===== config.mk =====
export PLATFORM = asap7
export DESIGN_NAME = pmem_burst_adapter
export DESIGN_NICKNAME = d
export VERILOG_FILES = /design/src/rtl/cacheline_pkg.sv /design/src/rtl/line_beat_buffer.sv /design/src/rtl/pmem_burst_adapter.sv
export SDC_FILE = /design/constraint.sdc
export NUM_CORES = 1
export LEC_CHECK = 0
export ABC_AREA = 1
export BUFFER_PORTS_ARGS = -buffer_cell BUFx2_ASAP7_75t_R
export CAP_MARGIN = 40
export CORE_MARGIN = 1
export CORE_UTILIZATION = 39
export CORNER = BC
export DETAILED_ROUTE_END_ITERATION = 8
export HOLD_SLACK_MARGIN = 10.0
export PLACE_DENSITY = 0.69
export SETUP_SLACK_MARGIN = 50.0
export SKIP_LAST_GASP = 1
export SYNTH_ARGS = -nofsm -noshare
export SYNTH_HDL_FRONTEND = slang
export SYNTH_HIERARCHICAL = 1
export SYNTH_MINIMUM_KEEP_SIZE = 0
export SYNTH_SLANG_ARGS = --single-unit

===== constraint.sdc =====
# times in ps, capacitances in fF
create_clock -name clk -period 330 [get_ports clk]
set_input_delay 16.5 -clock clk [delete_from_list [all_inputs] [get_ports clk]]
set_output_delay 16.5 -clock clk [all_outputs]
set_load 5 [all_outputs]

===== src/rtl/cacheline_pkg.sv =====
// Shared line/beat geometry and FSM state type for the pmem line-to-burst adapter.
package cacheline_pkg;
  localparam int LINE_W   = 256;
  localparam int BEAT_W   = 64;
  localparam int BEATS    = LINE_W / BEAT_W;
  localparam int ADDR_W   = 32;
  localparam int OFFSET_W = 5;

  typedef enum logic [1:0] {
    IDLE = 2'd0,
    RD   = 2'd1,
    WR   = 2'd2,
    DONE = 2'd3
  } adapter_state_t;
endpackage


===== src/rtl/line_beat_buffer.sv =====
// One cache line of storage, loadable whole or one beat at a time, with a beat-indexed read port.
module line_beat_buffer
  import cacheline_pkg::*;
#(
  parameter int L_W   = LINE_W,
  parameter int B_W   = BEAT_W,
  parameter int NB    = L_W / B_W,
  parameter int IDX_W = $clog2(NB)
) (
  input  logic             clk,
  input  logic             rst,
  input  logic             load,
  input  logic [L_W-1:0]   load_line,
  input  logic             beat_we,
  input  logic [IDX_W-1:0] beat_idx,
  input  logic [B_W-1:0]   beat_in,
  output logic [B_W-1:0]   beat_out,
  output logic [L_W-1:0]   line
);
  localparam int BASE_W = $clog2(L_W);
  localparam int SHIFT  = $clog2(B_W);

  // Beat count and beat width are powers of two, so the bit offset is a plain concatenation.
  logic [BASE_W-1:0] base;
  assign base = {beat_idx, {SHIFT{1'b0}}};

  always_ff @(posedge clk or negedge rst) begin
    if (!rst) begin
      line <= '0;
    end else if (load) begin
      line <= load_line;
    end else if (beat_we) begin
      line[base +: B_W] <= beat_in;
    end
  end

  assign beat_out = line[base +: B_W];
endmodule


===== src/rtl/pmem_burst_adapter.sv =====
// Runs one 256-bit pmem line read/write as a 4-beat 64-bit memory burst, then pulses line_resp.
//   state | meaning
//   IDLE  | waiting for line_read/line_write; write wins when both are high
//   RD    | burst_read held, beats captured into the line buffer on burst_resp
//   WR    | burst_write held, beats driven from the line buffer, advance on burst_resp
//   DONE  | one-cycle line_resp; requests are not sampled here
module pmem_burst_adapter
  import cacheline_pkg::*;
#(
  parameter int P_LINE_W   = LINE_W,
  parameter int P_BEAT_W   = BEAT_W,
  parameter int P_BEATS    = P_LINE_W / P_BEAT_W,
  parameter int P_ADDR_W   = ADDR_W,
  parameter int P_OFFSET_W = OFFSET_W
) (
  input  logic                  clk,
  input  logic                  rst,
  input  logic [P_ADDR_W-1:0]   line_address,
  input  logic                  line_read,
  input  logic                  line_write,
  input  logic [P_LINE_W-1:0]   line_wdata,
  output logic [P_LINE_W-1:0]   line_rdata,
  output logic                  line_resp,
  output logic [P_ADDR_W-1:0]   burst_address,
  output logic                  burst_read,
  output logic                  burst_write,
  output logic [P_BEAT_W-1:0]   burst_wdata,
  input  logic [P_BEAT_W-1:0]   burst_rdata,
  input  logic                  burst_resp
);
  localparam int CNT_W = $clog2(P_BEATS);

  adapter_state_t      state, state_nx;
  logic [CNT_W-1:0]    beat_cnt;
  logic                is_rd;
  logic                accept, advance, last_beat, beat_we;
  logic [P_LINE_W-1:0] buf_line, rdata_q;
  logic [P_BEAT_W-1:0] buf_beat;
  logic                unused_offset;

  assign unused_offset = ^line_address[P_OFFSET_W-1:0];
  assign last_beat     = (beat_cnt == CNT_W'(P_BEATS - 1));

  always_ff @(posedge clk or negedge rst) begin
    if (!rst) state <= IDLE;
    else      state <= state_nx;
  end

  always_comb begin
    state_nx    = state;
    accept      = 1'b0;
    advance     = 1'b0;
    beat_we     = 1'b0;
    burst_read  = 1'b0;
    burst_write = 1'b0;
    burst_wdata = '0;
    line_resp   = 1'b0;
    case (state)
      IDLE: begin
        if (line_write) begin
          state_nx = WR;
          accept   = 1'b1;
        end else if (line_read) begin
          state_nx = RD;
          accept   = 1'b1;
        end
      end
      RD: begin
        burst_read = 1'b1;
        if (burst_resp) begin
          advance = 1'b1;
          beat_we = 1'b1;
          if (last_beat) state_nx = DONE;
        end
      end
      WR: begin
        burst_write = 1'b1;
        burst_wdata = buf_beat;
        if (burst_resp) begin
          advance = 1'b1;
          if (last_beat) state_nx = DONE;
        end
      end
      DONE: begin
        line_resp = 1'b1;
        state_nx  = IDLE;
      end
      default: state_nx = IDLE;
    endcase
  end

  always_ff @(posedge clk or negedge rst) begin
    if (!rst) begin
      beat_cnt <= '0;
    end else if (advance) begin
      beat_cnt <= last_beat ? '0 : beat_cnt + 1'b1;
    end
  end

  always_ff @(posedge clk or negedge rst) begin
    if (!rst) begin
      burst_address <= '0;
      is_rd         <= 1'b0;
    end else if (accept) begin
      burst_address <= {line_address[P_ADDR_W-1:P_OFFSET_W], {P_OFFSET_W{1'b0}}};
      is_rd         <= !line_write;
    end
  end

  // The buffer is shared by reads and writes, so the visible read line is kept separately
  // and only refreshed once a read has filled every beat.
  always_ff @(posedge clk or negedge rst) begin
    if (!rst) begin
      rdata_q <= '0;
    end else if (state == DONE && is_rd) begin
      rdata_q <= buf_line;
    end
  end

  assign line_rdata = (state == DONE && is_rd) ? buf_line : rdata_q;

  line_beat_buffer #(
    .L_W (P_LINE_W),
    .B_W (P_BEAT_W),
    .NB  (P_BEATS)
  ) u_buf (
    .clk       (clk),
    .rst       (rst),
    .load      (accept),
    .load_line (line_wdata),
    .beat_we   (beat_we),
    .beat_idx  (beat_cnt),
    .beat_in   (burst_rdata),
    .beat_out  (buf_beat),
    .line      (buf_line)
  );
endmodule

### After elaboration in Yosys (flattened, before gate mapping)

Cells that the tools add are included.

| word-level totals | value |
|---|---|
| register bits | 544 |
| latch bits | 0 |
| RAM bits | 0 |
| memory bits (read-only) | 0 |
| input bits | 357 |
| word-level logic and storage cells | 44 |
| memories kept | 0 |

| operators by class | value |
|---|---|
| add/subtract/negate cells | 2 |
| multiply operators | 0 |
| divide/modulo/power cells | 0 |
| order comparisons | 0 |
| equality and inequality tests | 7 |
| shift-type cells | 3 |
| mux-type cells | 20 |
| bitwise logic cells | 0 |
| reduce and logical (&&, ||, !) cells | 6 |

Operator list:

| cell | count |
|---|---|
| 256-bit 2-to-1 mux | 3 |
| 256-bit bitwise mux | 1 |
| 64-bit by 10-bit variable shift with 256-bit output (first input constant) | 1 |
| 256-bit by 9-bit variable part select with 64-bit output | 1 |
| 64-bit by 10-bit variable part select with 256-bit output | 1 |
| 64-bit 2-to-1 mux | 1 |
| 2-bit 2-to-1 mux | 5 |
| 8-bit negator with 10-bit output | 1 |
| 1-bit 2-to-1 mux | 9 |
| 2-bit == test (second input constant) | 3 |
| 2-bit one-hot mux with 3 select lines | 1 |
| 2-bit by 1-bit != test with 1-bit output (second input constant) | 2 |
| 3-bit != test (second input constant) | 1 |
| 3-bit AND reduction | 1 |
| 2-bit by 1-bit adder with 2-bit output (second input constant) | 1 |
| 2-bit by 1-bit == test with 1-bit output (second input constant) | 1 |
| 2-bit logical NOT | 1 |
| 2-bit nonzero test | 1 |
| 2-bit OR reduction | 1 |
| 1-bit logical AND | 1 |
| 1-bit logical NOT | 1 |

### Longest topological paths before layout

Gate-level depths: netlist of run 1.

| logic depth | value |
|---|---|
| depth after elaboration | 5 |
| gate-level depth with buffers | 13 |
| mapped depth without buffers | 7 |

### Hierarchy

The synthesis of run 1 kept the hierarchy.

By module, submodules not included:

| module | times used | cells each | area an instance (um2) | seq. area each (um2) |
|---|---|---|---|---|
| line_beat_buffer | 1 | 2233 | 317.494 | 97.044 |
| pmem_burst_adapter | 1 | 1351 | 198.026 | 109.175 |

### Worst setup path after synthesis of run 1

No wires, ideal clock.

| timing | value |
|---|---|
| path kind | reg2reg |
| start | register state[1] |
| end | register u_buf.line[96] |
| setup time | 14.9 ps |
| arrival | 235.8 ps |
| data required time | 315.1 ps |
| slack | 79.3 ps |
| stages on the path, launching flop included | 14 |
| period minus slack after synthesis | 250.7 ps |
| cells stage by stage | DFFASRHQNx1 BUFx6f NAND2x1 NOR2x1 BUFx4f BUFx4f BUFx6f INVx4 BUFx12f BUFx6f NAND2x2 OAI21x1 NAND2x1 NAND2x2 |

| between the ends | value |
|---|---|
| longest elaborated chain between the ends | 3 |

RTL lines:

| what | line | text |
|---|---|---|
| start, declared | pmem_burst_adapter.sv:33 | `adapter_state_t state, state_nx;` |
| start signal, assigned | pmem_burst_adapter.sv:46 | `else state <= state_nx;` |
| 2-bit logical NOT * | pmem_burst_adapter.sv:58 | `case (state)` |
| 1-bit 2-to-1 mux * | pmem_burst_adapter.sv:58 |  |
| via accept | pmem_burst_adapter.sv:36 | `logic accept, advance, last_beat, beat_we;` |
| 256-bit 2-to-1 mux / 2-bit nonzero test (equally long branches) | n/a |  |
| end signal, assigned | line_beat_buffer.sv:31 | `line <= load_line;` |
| end signal, assigned by index | line_beat_buffer.sv:33 | `line[base +: B_W] <= beat_in;` |
| end, declared | line_beat_buffer.sv:18 | `output logic [L_W-1:0] line` |

The timed path passes the listed nets; every way through them passes the cells marked *.
A chain may end at the register's enable or synchronous reset.

### Worst setup path after layout of run 1

| timing | value |
|---|---|
| start | register beat_cnt[1] |
| end | output port burst_wdata[22] |

| between the ends | value |
|---|---|
| longest elaborated chain between the ends | 2 |

RTL lines:

| what | line | text |
|---|---|---|
| start, declared | pmem_burst_adapter.sv:34 | `logic [CNT_W-1:0] beat_cnt;` |
| start signal, assigned | pmem_burst_adapter.sv:96 | `beat_cnt <= last_beat ? '0 : beat_cnt + 1'b1;` |
| 256-bit by 9-bit variable part select with 64-bit output | line_beat_buffer.sv:37 | `assign beat_out = line[base +: B_W];` |
| via buf_beat[22] | pmem_burst_adapter.sv:38 | `logic [P_BEAT_W-1:0] buf_beat;` |
| 64-bit 2-to-1 mux | pmem_burst_adapter.sv:58 |  |
| end, declared | pmem_burst_adapter.sv:27 | `output logic [P_BEAT_W-1:0] burst_wdata,` |

The timed path passes the listed nets, and every way through them passes these cells.

==> results of run 1 <==
## layer usage
| layer | track usage (%) | vias to the layer above | wire length (um) |
|---|---|---|---|
| M6 | 0 | 10 | 29 |
| M1 | - | 17200 | - |
| M5 | 2.56 | 32 | 1040 |
| M2 | 32.5 | 27700 | 6220 |
| M3 | 28.7 | 5885 | 10700 |
| M7 | 0 | - | 18 |
| M4 | 5.45 | 908 | 3590 |
## final timing paths
| check | to | slack (ps) | cells past startpoint | start |
|---|---|---|---|---|
| setup / recovery | burst_wdata[22] | 19 | 10 | beat_cnt[1] |
| hold / removal | u_buf/line[214] | 11 | 9 | burst_rdata[22] |
| setup reg to reg | u_buf/line[80] | 43 | 10 | state[0] |
| hold reg to reg | burst_address[7] | 41 | 1 | burst_address[7] |
| max in group asynchronous | burst_address[29] | 141 | 9 | rst |
| min in group asynchronous | u_buf/line[17] | 21 | 7 | rst |
## area by class of cell
cell class,instances,area [sq um]
repair buffers,2976,254
fillers,5095,522
tie cells,549,24.0
clock buffers,40,11.4
well taps,336,9.80
flip-flops and latches,544,206
clock inverters,15,2.41
repair inverters,4,0.452
inverters,617,29.4
multi-input cells,2143,253
## cell usage after synthesis, types with 2 or more instances
cell type    instances
BUFx2              119
BUFx12f             18
AND3x1              65
OAI21x1            546
NAND2x2            134
NOR2x2               4
BUFx4f              47
BUFx4                9
AND2x2              64
BUFx5                3
INVx1              493
AOI21x1             67
INVx11               2
AOI22x1            128
BUFx3               59
BUFx6f              21
AO21x1             257
NAND3x1             74
NAND2x1            670
TIEHIx1              2
INVx2              120
NOR2x1               8
NAND3x2            123
DFFASRHQNx1        544
## registers in the layout (all words and copies together), names as in the netlist
signal and cells:
beat_cnt 2, u_buf/line 256, is_rd 1, state 2
rdata_q 256, burst_address 27
## critical path, cell delays in order, from the launching register on
cell and delay (ps):
DFFASRHQNx1 46, INVx2 13, BUFx12f 17, INVx11 5, NOR2x2 11, BUFx12f 16, BUFx12f 21, AOI22x1 10
NAND2x1 12, AND3x1 23, BUFx3 20
## kinds of logic (layout without fill, tap and decap cells)
| group | after synthesis | after routing | share of synthesized area [%] |
|---|---|---|---|
| AOI/OAI and AO/OA | 999 | 999 | 21.9 |
| xor gates and xnor gates | 2 | 2 | 0.0622 |
| buffers and inverters | 894 | 3652 | 11.2 |
| DFF | 544 | 544 | 40.0 |
| other | 3 | 549 | 0.0255 |
| and+or+nand+nor | 1142 | 1142 | 26.9 |
## power groups by stage
stage	registers [mW]	logic (mW)	clock network [mW]
finish	4.07	14.5	2.03
global route	4.11	14.8	2.09
CTS	4.04	12.7	2.02
detailed placement	4.10	11.1	0
global placement	4.09	11.1	0
floorplan	4.06	9.11	0
## repair_timing
action                     4_1_cts  5_1_grt
hold buffers                  1054      791
gates resized for setup        358      351
gates cloned                    40       31
hold endpoints to repair       775      237
setup endpoints to repair      342      548
pin swaps                       87       91
setup buffers                   89       99
==> results.json, run 1 <==
{
  "status": "completed",
  "wl_um": 21600,
  "min_period_ps": 311,
  "cts_buffer_depth": 3,
  "ys_seq_area_share_pct": 40.0,
  "cp_max_fo": 7,
  "setup_slack_ps": 18.6,
  "cts_num_sinks": 544,
  "report.final.hold_viol_count": 0,
  "layout_common_cells": "2,264 x BUFx2, 656 x NAND2x1, 546 x OAI21x1, 544 x DFFASRHQNx1, 544 x TIEHIx1",
  "insertion_delay_ps": 86,
  "seqPwrFrac_pct": 19.8,
  "p_switching_mw": 10.2,
  "async_reset_ff_share_pct": 100,
  "fin_tns_setup_ps": 0,
  "netlist.area_leader.share_pct": 40.0,
  "endpoint_kind": "output pin",
  "final_common_cell": "BUFx2",
  "htree_levels": 1,
  "design.core.area_sq_um": 1310,
  "power.internal_mw": 10.4,
  "skew_ps": 12.0,
  "floorplan.initialDensity_pct": 39.3,
  "die_height_um": 38.4,
  "grt_max_degree": 68,
  "numCtsBuffers": 31,
  "die_area_sq_um": 1470,
  "drive_gt1_share_pct": 50.9,
  "num_antenna_cells": 0,
  "powerDensity_nw_per_um2": 26000,
  "io_pins": 712,
  "post-dp-hpwl_um": 11600,
  "cts_tree": "done",
  "grt_pass1_wl_um": 25600,
  "synth_cell_type_count": 31,
  "drc": 0,
  "synth_cells": 3584,
  "p_comb_share_pct": 70.3,
  "grt_pass1_vias": 40400,
  "min_path_type": "in2reg",
  "arrival_ps": 295,
  "overflow": 0,
  "worst_pin_slew_ps": 189,
  "dp_cells": 5063,
  "drtIter0Drc": 1019,
  "final_cells": 7224,
  "setup.worst_path.start_class": "flip-flop",
  "power.total_mw": 20.6,
  "ant_nets": 0,
  "worstPathRequired_ps": 314,
  "whs_ps": 10.9,
  "dr.pass1.iters": 4,
  "pre_cts_ws_ps": 41.8,
  "rsz0062_at_grt": "true",
  "clk_pin_slew_ps": 25,
  "vias": 51700,
  "p_clk_share_pct": 9.9,
  "final_area_sq_um": 790,
  "synthTopCellsByArea": "DFFASRHQNx1 40%, OAI21x1 12%, NAND2x1 11%, NAND3x2 7.0%, AO21x1 4.4%",
  "drt-vias-per-instance": 7.16,
  "critical_path_class": "reg2out",
  "fmax_mhz": 3210,
  "gr-usage-all-layers_pct": 14.1,
  "p_leak_nw": 467,
  "final_nets": 7223,
  "synth_top_area_cell": "DFFASRHQNx1",
  "io_buffers": 701,
  "dpl-instance-area_sq_um": 591,
  "synthFlopType": "DFFASRHQNx1",
  "setup_violations": 0,
  "yosysWarnings": 33,
  "maxCapViolCount": 0,
  "p_sw_share_pct": 49.6,
  "syn_area_per_cell_sq_um": 0.144,
  "slew_violations": 0,
  "fin_util_pct": 60.2,
  "relSlewSlack_pct": 40.9,
  "die_w_um": 38.4,
  "cts-root-buf": "BUFx8",
  "area_growth_pct": 53.3,
  "post_drt_wl_per_cell_um": 2.99,
  "post-route-period-util_pct": 94.4,
  "mappedNetlistArea_sq_um": 516,
  "ys_seq_elements": 544,
  "ir_drop_mv": 10.7,
  "place_congestion": 0.592,
  "row_count": 134
}
Power figures use the tool's default switching activity.
==> run 2, diff against run 1 <==
--- a/config.mk
+++ b/config.mk
@@ -13,6 +13,7 @@
 export CORNER = BC
 export DETAILED_ROUTE_END_ITERATION = 8
 export HOLD_SLACK_MARGIN = 10.0
+export MAX_ROUTING_LAYER = M5
 export PLACE_DENSITY = 0.69
 export SETUP_SLACK_MARGIN = 50.0
 export SKIP_LAST_GASP = 1
==> run 2 against run 1 <==
- the run now ends with slew limit unresolved
- cell count decreased by 2.9%
- setup slack got worse by 18 ps
- critical path type is now reg2reg
- worst hold slack improved by 0.66 ps
- largest power group unchanged
- largest cell class is now multi-input combinational cells
- highest routed layer is now M5
==> results.json, run 2 (same netlist as run 1, synthesis figures left out) <==
{
  "rsz0062_at_grt": "true",
  "gr-usage-all-layers_pct": 18.1,
  "p_leak_nw": 430,
  "overflow": 0,
  "fmax_mhz": 3040,
  "drc": 0,
  "min_path_type": "in2reg",
  "skew_ps": 15.9,
  "power.total_mw": 19.3,
  "post_drt_wl_per_cell_um": 2.90,
  "die_area_sq_um": 1470,
  "num_antenna_cells": 0,
  "maxCapViolCount": 0,
  "post-route-period-util_pct": 99.7,
  "setup.worst_path.start_class": "flip-flop",
  "dr.pass1.iters": 4,
  "cts_num_sinks": 544,
  "insertion_delay_ps": 88,
  "cp_top_family": "buffers and inverters",
  "report.final.hold_viol_count": 0,
  "die_height_um": 38.4,
  "n_fill_cell": 5171,
  "vias": 49900,
  "drt-vias-per-instance": 7.12,
  "max_stage_delay_ps": 53,
  "cp_cell_sequence": "BUFx3, BUFx3, NAND2x1, NOR2x2, BUFx6f, BUFx6f, NAND2x1, OAI21x1, NAND2x1, NAND2x2",
  "design.core.area_sq_um": 1310,
  "cts_buffer_depth": 3,
  "htree_levels": 1,
  "row_count": 134,
  "post-dp-hpwl_um": 11600,
  "ir_drop_mv": 8.81,
  "violations": "slew limit",
  "worst_pin_slew_ps": 328,
  "seq_area_sq_um": 206,
  "endpoint_kind": "flip-flop",
  "drtIter0Drc": 1021,
  "slowest_stage": "DFFASRHQNx1",
  "grt_pass1_wl_um": 25300,
  "io_buffers": 701,
  "largest_registers": "rdata_q x256, u_buf/line x256, burst_address x27",
  "ant_nets": 0,
  "grt_max_degree": 79,
  "grt_pass1_vias": 39900,
  "layout_common_cells": "2,286 x BUFx2, 670 x NAND2x1, 546 x OAI21x1, 544 x DFFASRHQNx1, 544 x TIEHIx1",
  "numCtsBuffers": 30,
  "cp_common_cell": "NAND2x1",
  "fin_tns_setup_ps": 0,
  "clk_pin_slew_ps": 21,
  "critical_path_class": "reg2reg",
  "ff2ff_setup_slack_ps": 0.9,
  "area_growth_pct": 47.7,
  "relSlewSlack_pct": -2.52,
  "cts-root-buf": "BUFx8",
  "die_w_um": 38.4,
  "arrival_ps": 402,
  "path_buf_inv": 4,
  "multi_input_area_sq_um": 252,
  "setup_violations": 0,
  "final_nets": 7009,
  "status": "complete, but fails checks",
  "floorplan.initialDensity_pct": 39.3,
  "powerDensity_nw_per_um2": 25300,
  "final_common_cell": "BUFx2",
  "worstPathRequired_ps": 403,
  "cts_tree": "done",
  "slew_violations": 18,
  "io_pins": 712,
  "place_congestion": 0.666,
  "cp_max_fo": 66,
  "drive_gt1_share_pct": 49.1,
  "min_period_ps": 329,
  "wl_um": 20300
}
run 2: cell type report:
type | count | area share (%)
multi-input combinational | 2143 | 33.0
timing repair buffer | 2764 | 29.7
sequential | 544 | 27.1
inverter | 617 | 3.86
tie | 549 | 3.15
clock buffer | 42 | 1.53
tap | 336 | 1.29
clock inverter | 14 | 0.276
timing repair inverter | 3 | 0.0345
run 2: stage by stage:
step / instance area, sq um / cells / hold WS (ps) / setup slack (ps) / util, %
after floorplan: 539 / 4130 / -0.403 / 79.3 / -
after global placement: 591 / 5065 / 31.8 / 36.4 / 45.0
after detailed placement: 591 / 5065 / 32.2 / 33.7 / 45.0
after CTS: 701 / 6251 / -37.3 / 3.97 / 53.4
after global routing: 761 / 7012 / 9.22 / -5.68 / 58.0
final: 761 / 7012 / 11.6 / 0.937 / 58.0
run 2: what timing repair did:
| item | CTS | global route |
|---|---|---|
| endpoints found under the hold margin | 656 | 243 |
| endpoints found under the setup margin | 576 | 559 |
| hold buffers | 1045 | 710 |
| cloned | 24 | 11 |
| setup buffers | 61 | 39 |
| pin swaps | 117 | 28 |
run 2: final timing paths:
path                                        start                end  depth (start not counted)
worst max-delay path                     state[0]    u_buf/line[186]                         10
worst min-delay path              burst_rdata[55]    u_buf/line[119]                          8
worst max register to register           state[0]    u_buf/line[186]                         10
worst min register to register  burst_address[24]  burst_address[24]                          1
max in group asynchronous                     rst    u_buf/line[164]                          7
min in group asynchronous                     rst      u_buf/line[1]                          6
run 2: where the power goes:
group	switching, mW	leakage (nW)	internal, mW
clock	0.969	12.5	1.03
combinational	8.40	359	4.80
sequential	0.418	58.4	3.66
run 2: worst register-to-register path: stages (launching register included):
cell,delay (ps)
DFFASRHQNx1,53
BUFx3,20
BUFx3,14
NAND2x1,11
NOR2x2,21
BUFx6f,32
BUFx6f,38
NAND2x1,85
OAI21x1,15
NAND2x1,17
NAND2x2,9
run 2: routing by layer:
metal | up-vias | wire length [um] | track usage, %
M4 | 727 | 3200 | 5.12
M6 | 0 | 0 | -
M1 | 16700 | - | -
M3 | 5479 | 10100 | 28.3
M5 | 0 | 799 | 2.32
M7 | - | 0 | -
M2 | 27000 | 6180 | 32.4
==> run 3, diff against run 2 <==
--- a/config.mk
+++ b/config.mk
@@ -5,7 +5,6 @@
 export SDC_FILE = /design/constraint.sdc
 export NUM_CORES = 1
 export LEC_CHECK = 0
-export ABC_AREA = 1
 export BUFFER_PORTS_ARGS = -buffer_cell BUFx2_ASAP7_75t_R
 export CAP_MARGIN = 40
 export CORE_MARGIN = 1
==> run 3 against run 2 <==
- the run ends with setup timing unresolved
- core utilization grew 3.5 points
- clock power about the same
- global-route usage is 0.90 points lower
- critical endpoint is now u_buf/line[122]
==> results.json, run 3 <==
{
  "min_period_ps": 345,
  "cp_top_family": "simple AND/OR/NAND/NOR gates",
  "status": "complete, but fails checks",
  "final_area_sq_um": 684,
  "drt-vias-per-instance": 7.31,
  "seq_area_sq_um": 206,
  "cts-root-buf": "BUFx8",
  "syn_area_per_cell_sq_um": 0.146,
  "async_reset_ff_share_pct": 100,
  "vias": 47100,
  "die_w_um": 35.6,
  "power.internal_mw": 10.9,
  "synth_cells": 3000,
  "ys_seq_area_share_pct": 47.0,
  "yosysMostFrequentCell": "DFFASRHQNx1",
  "dr.pass1.iters": 4,
  "yosysWarnings": 33,
  "post-route-period-util_pct": 105,
  "endpoint_kind": "flip-flop",
  "slowest_stage": "NAND2x2",
  "dp_cells": 4395,
  "htree_levels": 1,
  "p_clk_share_pct": 10.4,
  "clk_pin_slew_ps": 18,
  "p_leak_nw": 363,
  "max_stage_delay_ps": 55,
  "ant_nets": 0,
  "io_pins": 712,
  "cp_common_cell": "BUFx6f",
  "slew_violations": 0,
  "cts_tree": "done",
  "rsz0062_at_grt": "true",
  "drtIter0Drc": 1365,
  "powerDensity_nw_per_um2": 28200,
  "numCtsBuffers": 30,
  "pre_cts_ws_ps": 52.3,
  "design.core.area_sq_um": 1110,
  "drive_gt1_share_pct": 57.0,
  "num_antenna_cells": 0,
  "synth_cell_type_count": 30,
  "n_fill_cell": 4176,
  "relSlewSlack_pct": 12.7,
  "drc": 0,
  "crit_cells": 7,
  "yosys-top-cells-count": "544 x DFFASRHQNx1, 452 x NAND2x1, 422 x INVx1",
  "cts_num_sinks": 544,
  "final_nets": 6473,
  "critical_path_class": "reg2reg",
  "worstPathRequired_ps": 394,
  "mappedNetlistArea_sq_um": 439,
  "cp_cell_sequence": "INVx3, BUFx6f, NAND2x2, NOR2x2, BUFx6f, AOI221x1, BUFx2",
  "row_count": 123,
  "setup_slack_ps": -15.2,
  "min_path_cells": 7,
  "setup.worst_path.start_class": "flip-flop",
  "grt_max_degree": 80,
  "arrival_ps": 410,
  "path_buf_inv": 4,
  "largest_registers": "rdata_q x256, u_buf/line x256, burst_address x27",
  "overflow": 0,
  "fmax_mhz": 2900,
  "synthFlopType": "DFFASRHQNx1",
  "die_area_sq_um": 1260,
  "cp_max_fo": 66,
  "min_path_type": "in2reg",
  "place_congestion": 0.666,
  "report.final.hold_viol_count": 0,
  "multi_input_area_sq_um": 191,
  "post-dp-hpwl_um": 9780,
  "die_height_um": 35.6,
  "grt_pass1_wl_um": 21100,
  "layout_common_cells": "2,549 x BUFx2, 544 x DFFASRHQNx1, 544 x TIEHIx1, 429 x NAND2x1, 417 x INVx1",
  "worst_pin_slew_ps": 280,
  "seqPwrFrac_pct": 27.3,
  "setup_violations": 41,
  "insertion_delay_ps": 84,
  "synth_top_area_cell": "DFFASRHQNx1",
  "ys_seq_elements": 544,
  "wl_um": 18000,
  "final_cells": 6448,
  "p_comb_share_pct": 62.3,
  "p_sw_share_pct": 43.6,
  "ir_drop_mv": 13.2,
  "area_growth_pct": 55.6,
  "p_switching_mw": 8.42,
  "grt_pass1_vias": 35300,
  "final_common_cell": "BUFx2",
  "floorplan.initialDensity_pct": 39.5,
  "violations": "setup timing",
  "dpl-instance-area_sq_um": 513,
  "post_drt_wl_per_cell_um": 2.79,
  "r2r_cells": 7,
  "io_buffers": 701,
  "maxCapViolCount": 0,
  "skew_ps": 12.7,
  "cts_buffer_depth": 3,
  "fin_tns_setup_ps": -218,
  "netlist.area_leader.share_pct": 47.0,
  "gr-usage-all-layers_pct": 17.2,
  "synthTopCellsByArea": "DFFASRHQNx1 47%, NAND2x1 9.0%, OA21x2 6.0%, AOI221x1 5.9%, OA211x2 5.1%"
}
run 3: cell count changes in the layout (fill, tap and decap cells not counted), moves of 111 or more:
cell	before	now
AOI22x1	128	1
OAI21x1	546	0
NAND2x1	670	429
INVx2	123	3
BUFx3	307	155
NAND2x2	134	23
OA21x2	1	258
NAND3x2	123	0
AOI221x1	0	128
BUFx2	2286	2549
OA211x2	0	193
NOR2x1	7	155
run 3: worst paths after layout:
path	startpoint	end	slack (ps)
max	beat_cnt[0]	u_buf/line[122]	-15
min	line_wdata[13]	u_buf/line[13]	13
max reg2reg	beat_cnt[0]	u_buf/line[122]	-15
min reg2reg	rdata_q[1]	rdata_q[1]	46
max in group asynchronous	rst	u_buf/line[83]	190
min in group asynchronous	rst	rdata_q[166]	26
run 3: what timing repair did:
action | in CTS | in global routing
gates cloned | 4 | 18
endpoints found under the setup margin | 324 | 400
hold buffers | 896 | 1047
setup buffers | 15 | 17
endpoints found under the hold margin | 828 | 285
pin swaps | 2 | 3
run 3: metrics by stage:
stage / power, mW / hold slack, ps / util, %
6_report: 19.3 / 12.6 / 61.5
5_1_grt: 19.7 / 9.47 / 61.5
4_1_cts: 17.9 / -41.6 / 53.5
3_5_place_dp: 15.4 / 27.7 / 46.1
3_3_place_gp: 15.4 / 26.9 / 46.1
2_1_floorplan: 13.2 / -0.403 / -
run 3: area by class of cell:
cell class | count | share of cell area [%]
Sequential cell | 544 | 30.2
Inverter | 423 | 2.75
Clock buffer | 42 | 1.70
Tap cell | 308 | 1.31
Timing Repair Buffer | 2823 | 32.3
Multi-Input combinational cell | 1743 | 27.9
Timing Repair inverter | 2 | 0.0192
Tie cell | 549 | 3.51
Clock inverter | 14 | 0.301
run 3: power by group through the flow:
stage | clock network (mW) | registers [mW] | logic, mW
after floorplan | 0 | 5.14 | 8.06
final | 2.01 | 5.27 | 12.0
after global routing | 2.08 | 5.30 | 12.3
after detailed placement | 0 | 5.25 | 10.2
after global placement | 0 | 5.24 | 10.1
after CTS | 2.01 | 5.19 | 10.7
run 3: layer usage:
metal / wire (um) / track usage, % / vias to the layer above / share of wire (%)
M4: 2740 / 3.54 / 950 / 15
M5: 1100 / 3.12 / 0 / 6.1
M6: 0 / - / 0 / 0
M2: 5010 / 30.9 / 24700 / 28
M7: 0 / - / - / 0
M1: - / - / 15800 / -
M3: 9130 / 27.1 / 5646 / 51
run 3: logic make-up (layout without fill, tap and decap cells):
logic type	count (synthesis)	after routing	share of synthesized area [%]
buf+inv	711	3304	9.92
xor+xnor	2	2	0.0730
simple gates	939	940	19.4
other cells	3	549	0.0299
flops	544	544	47.0
compound gates	801	801	23.7
run 3: worst min-delay path: stages:
cell and delay [ps]:
BUFx2 10, BUFx2 12, BUFx2 12, BUFx2 12, BUFx2 12, BUFx2 13, OA221x2 24
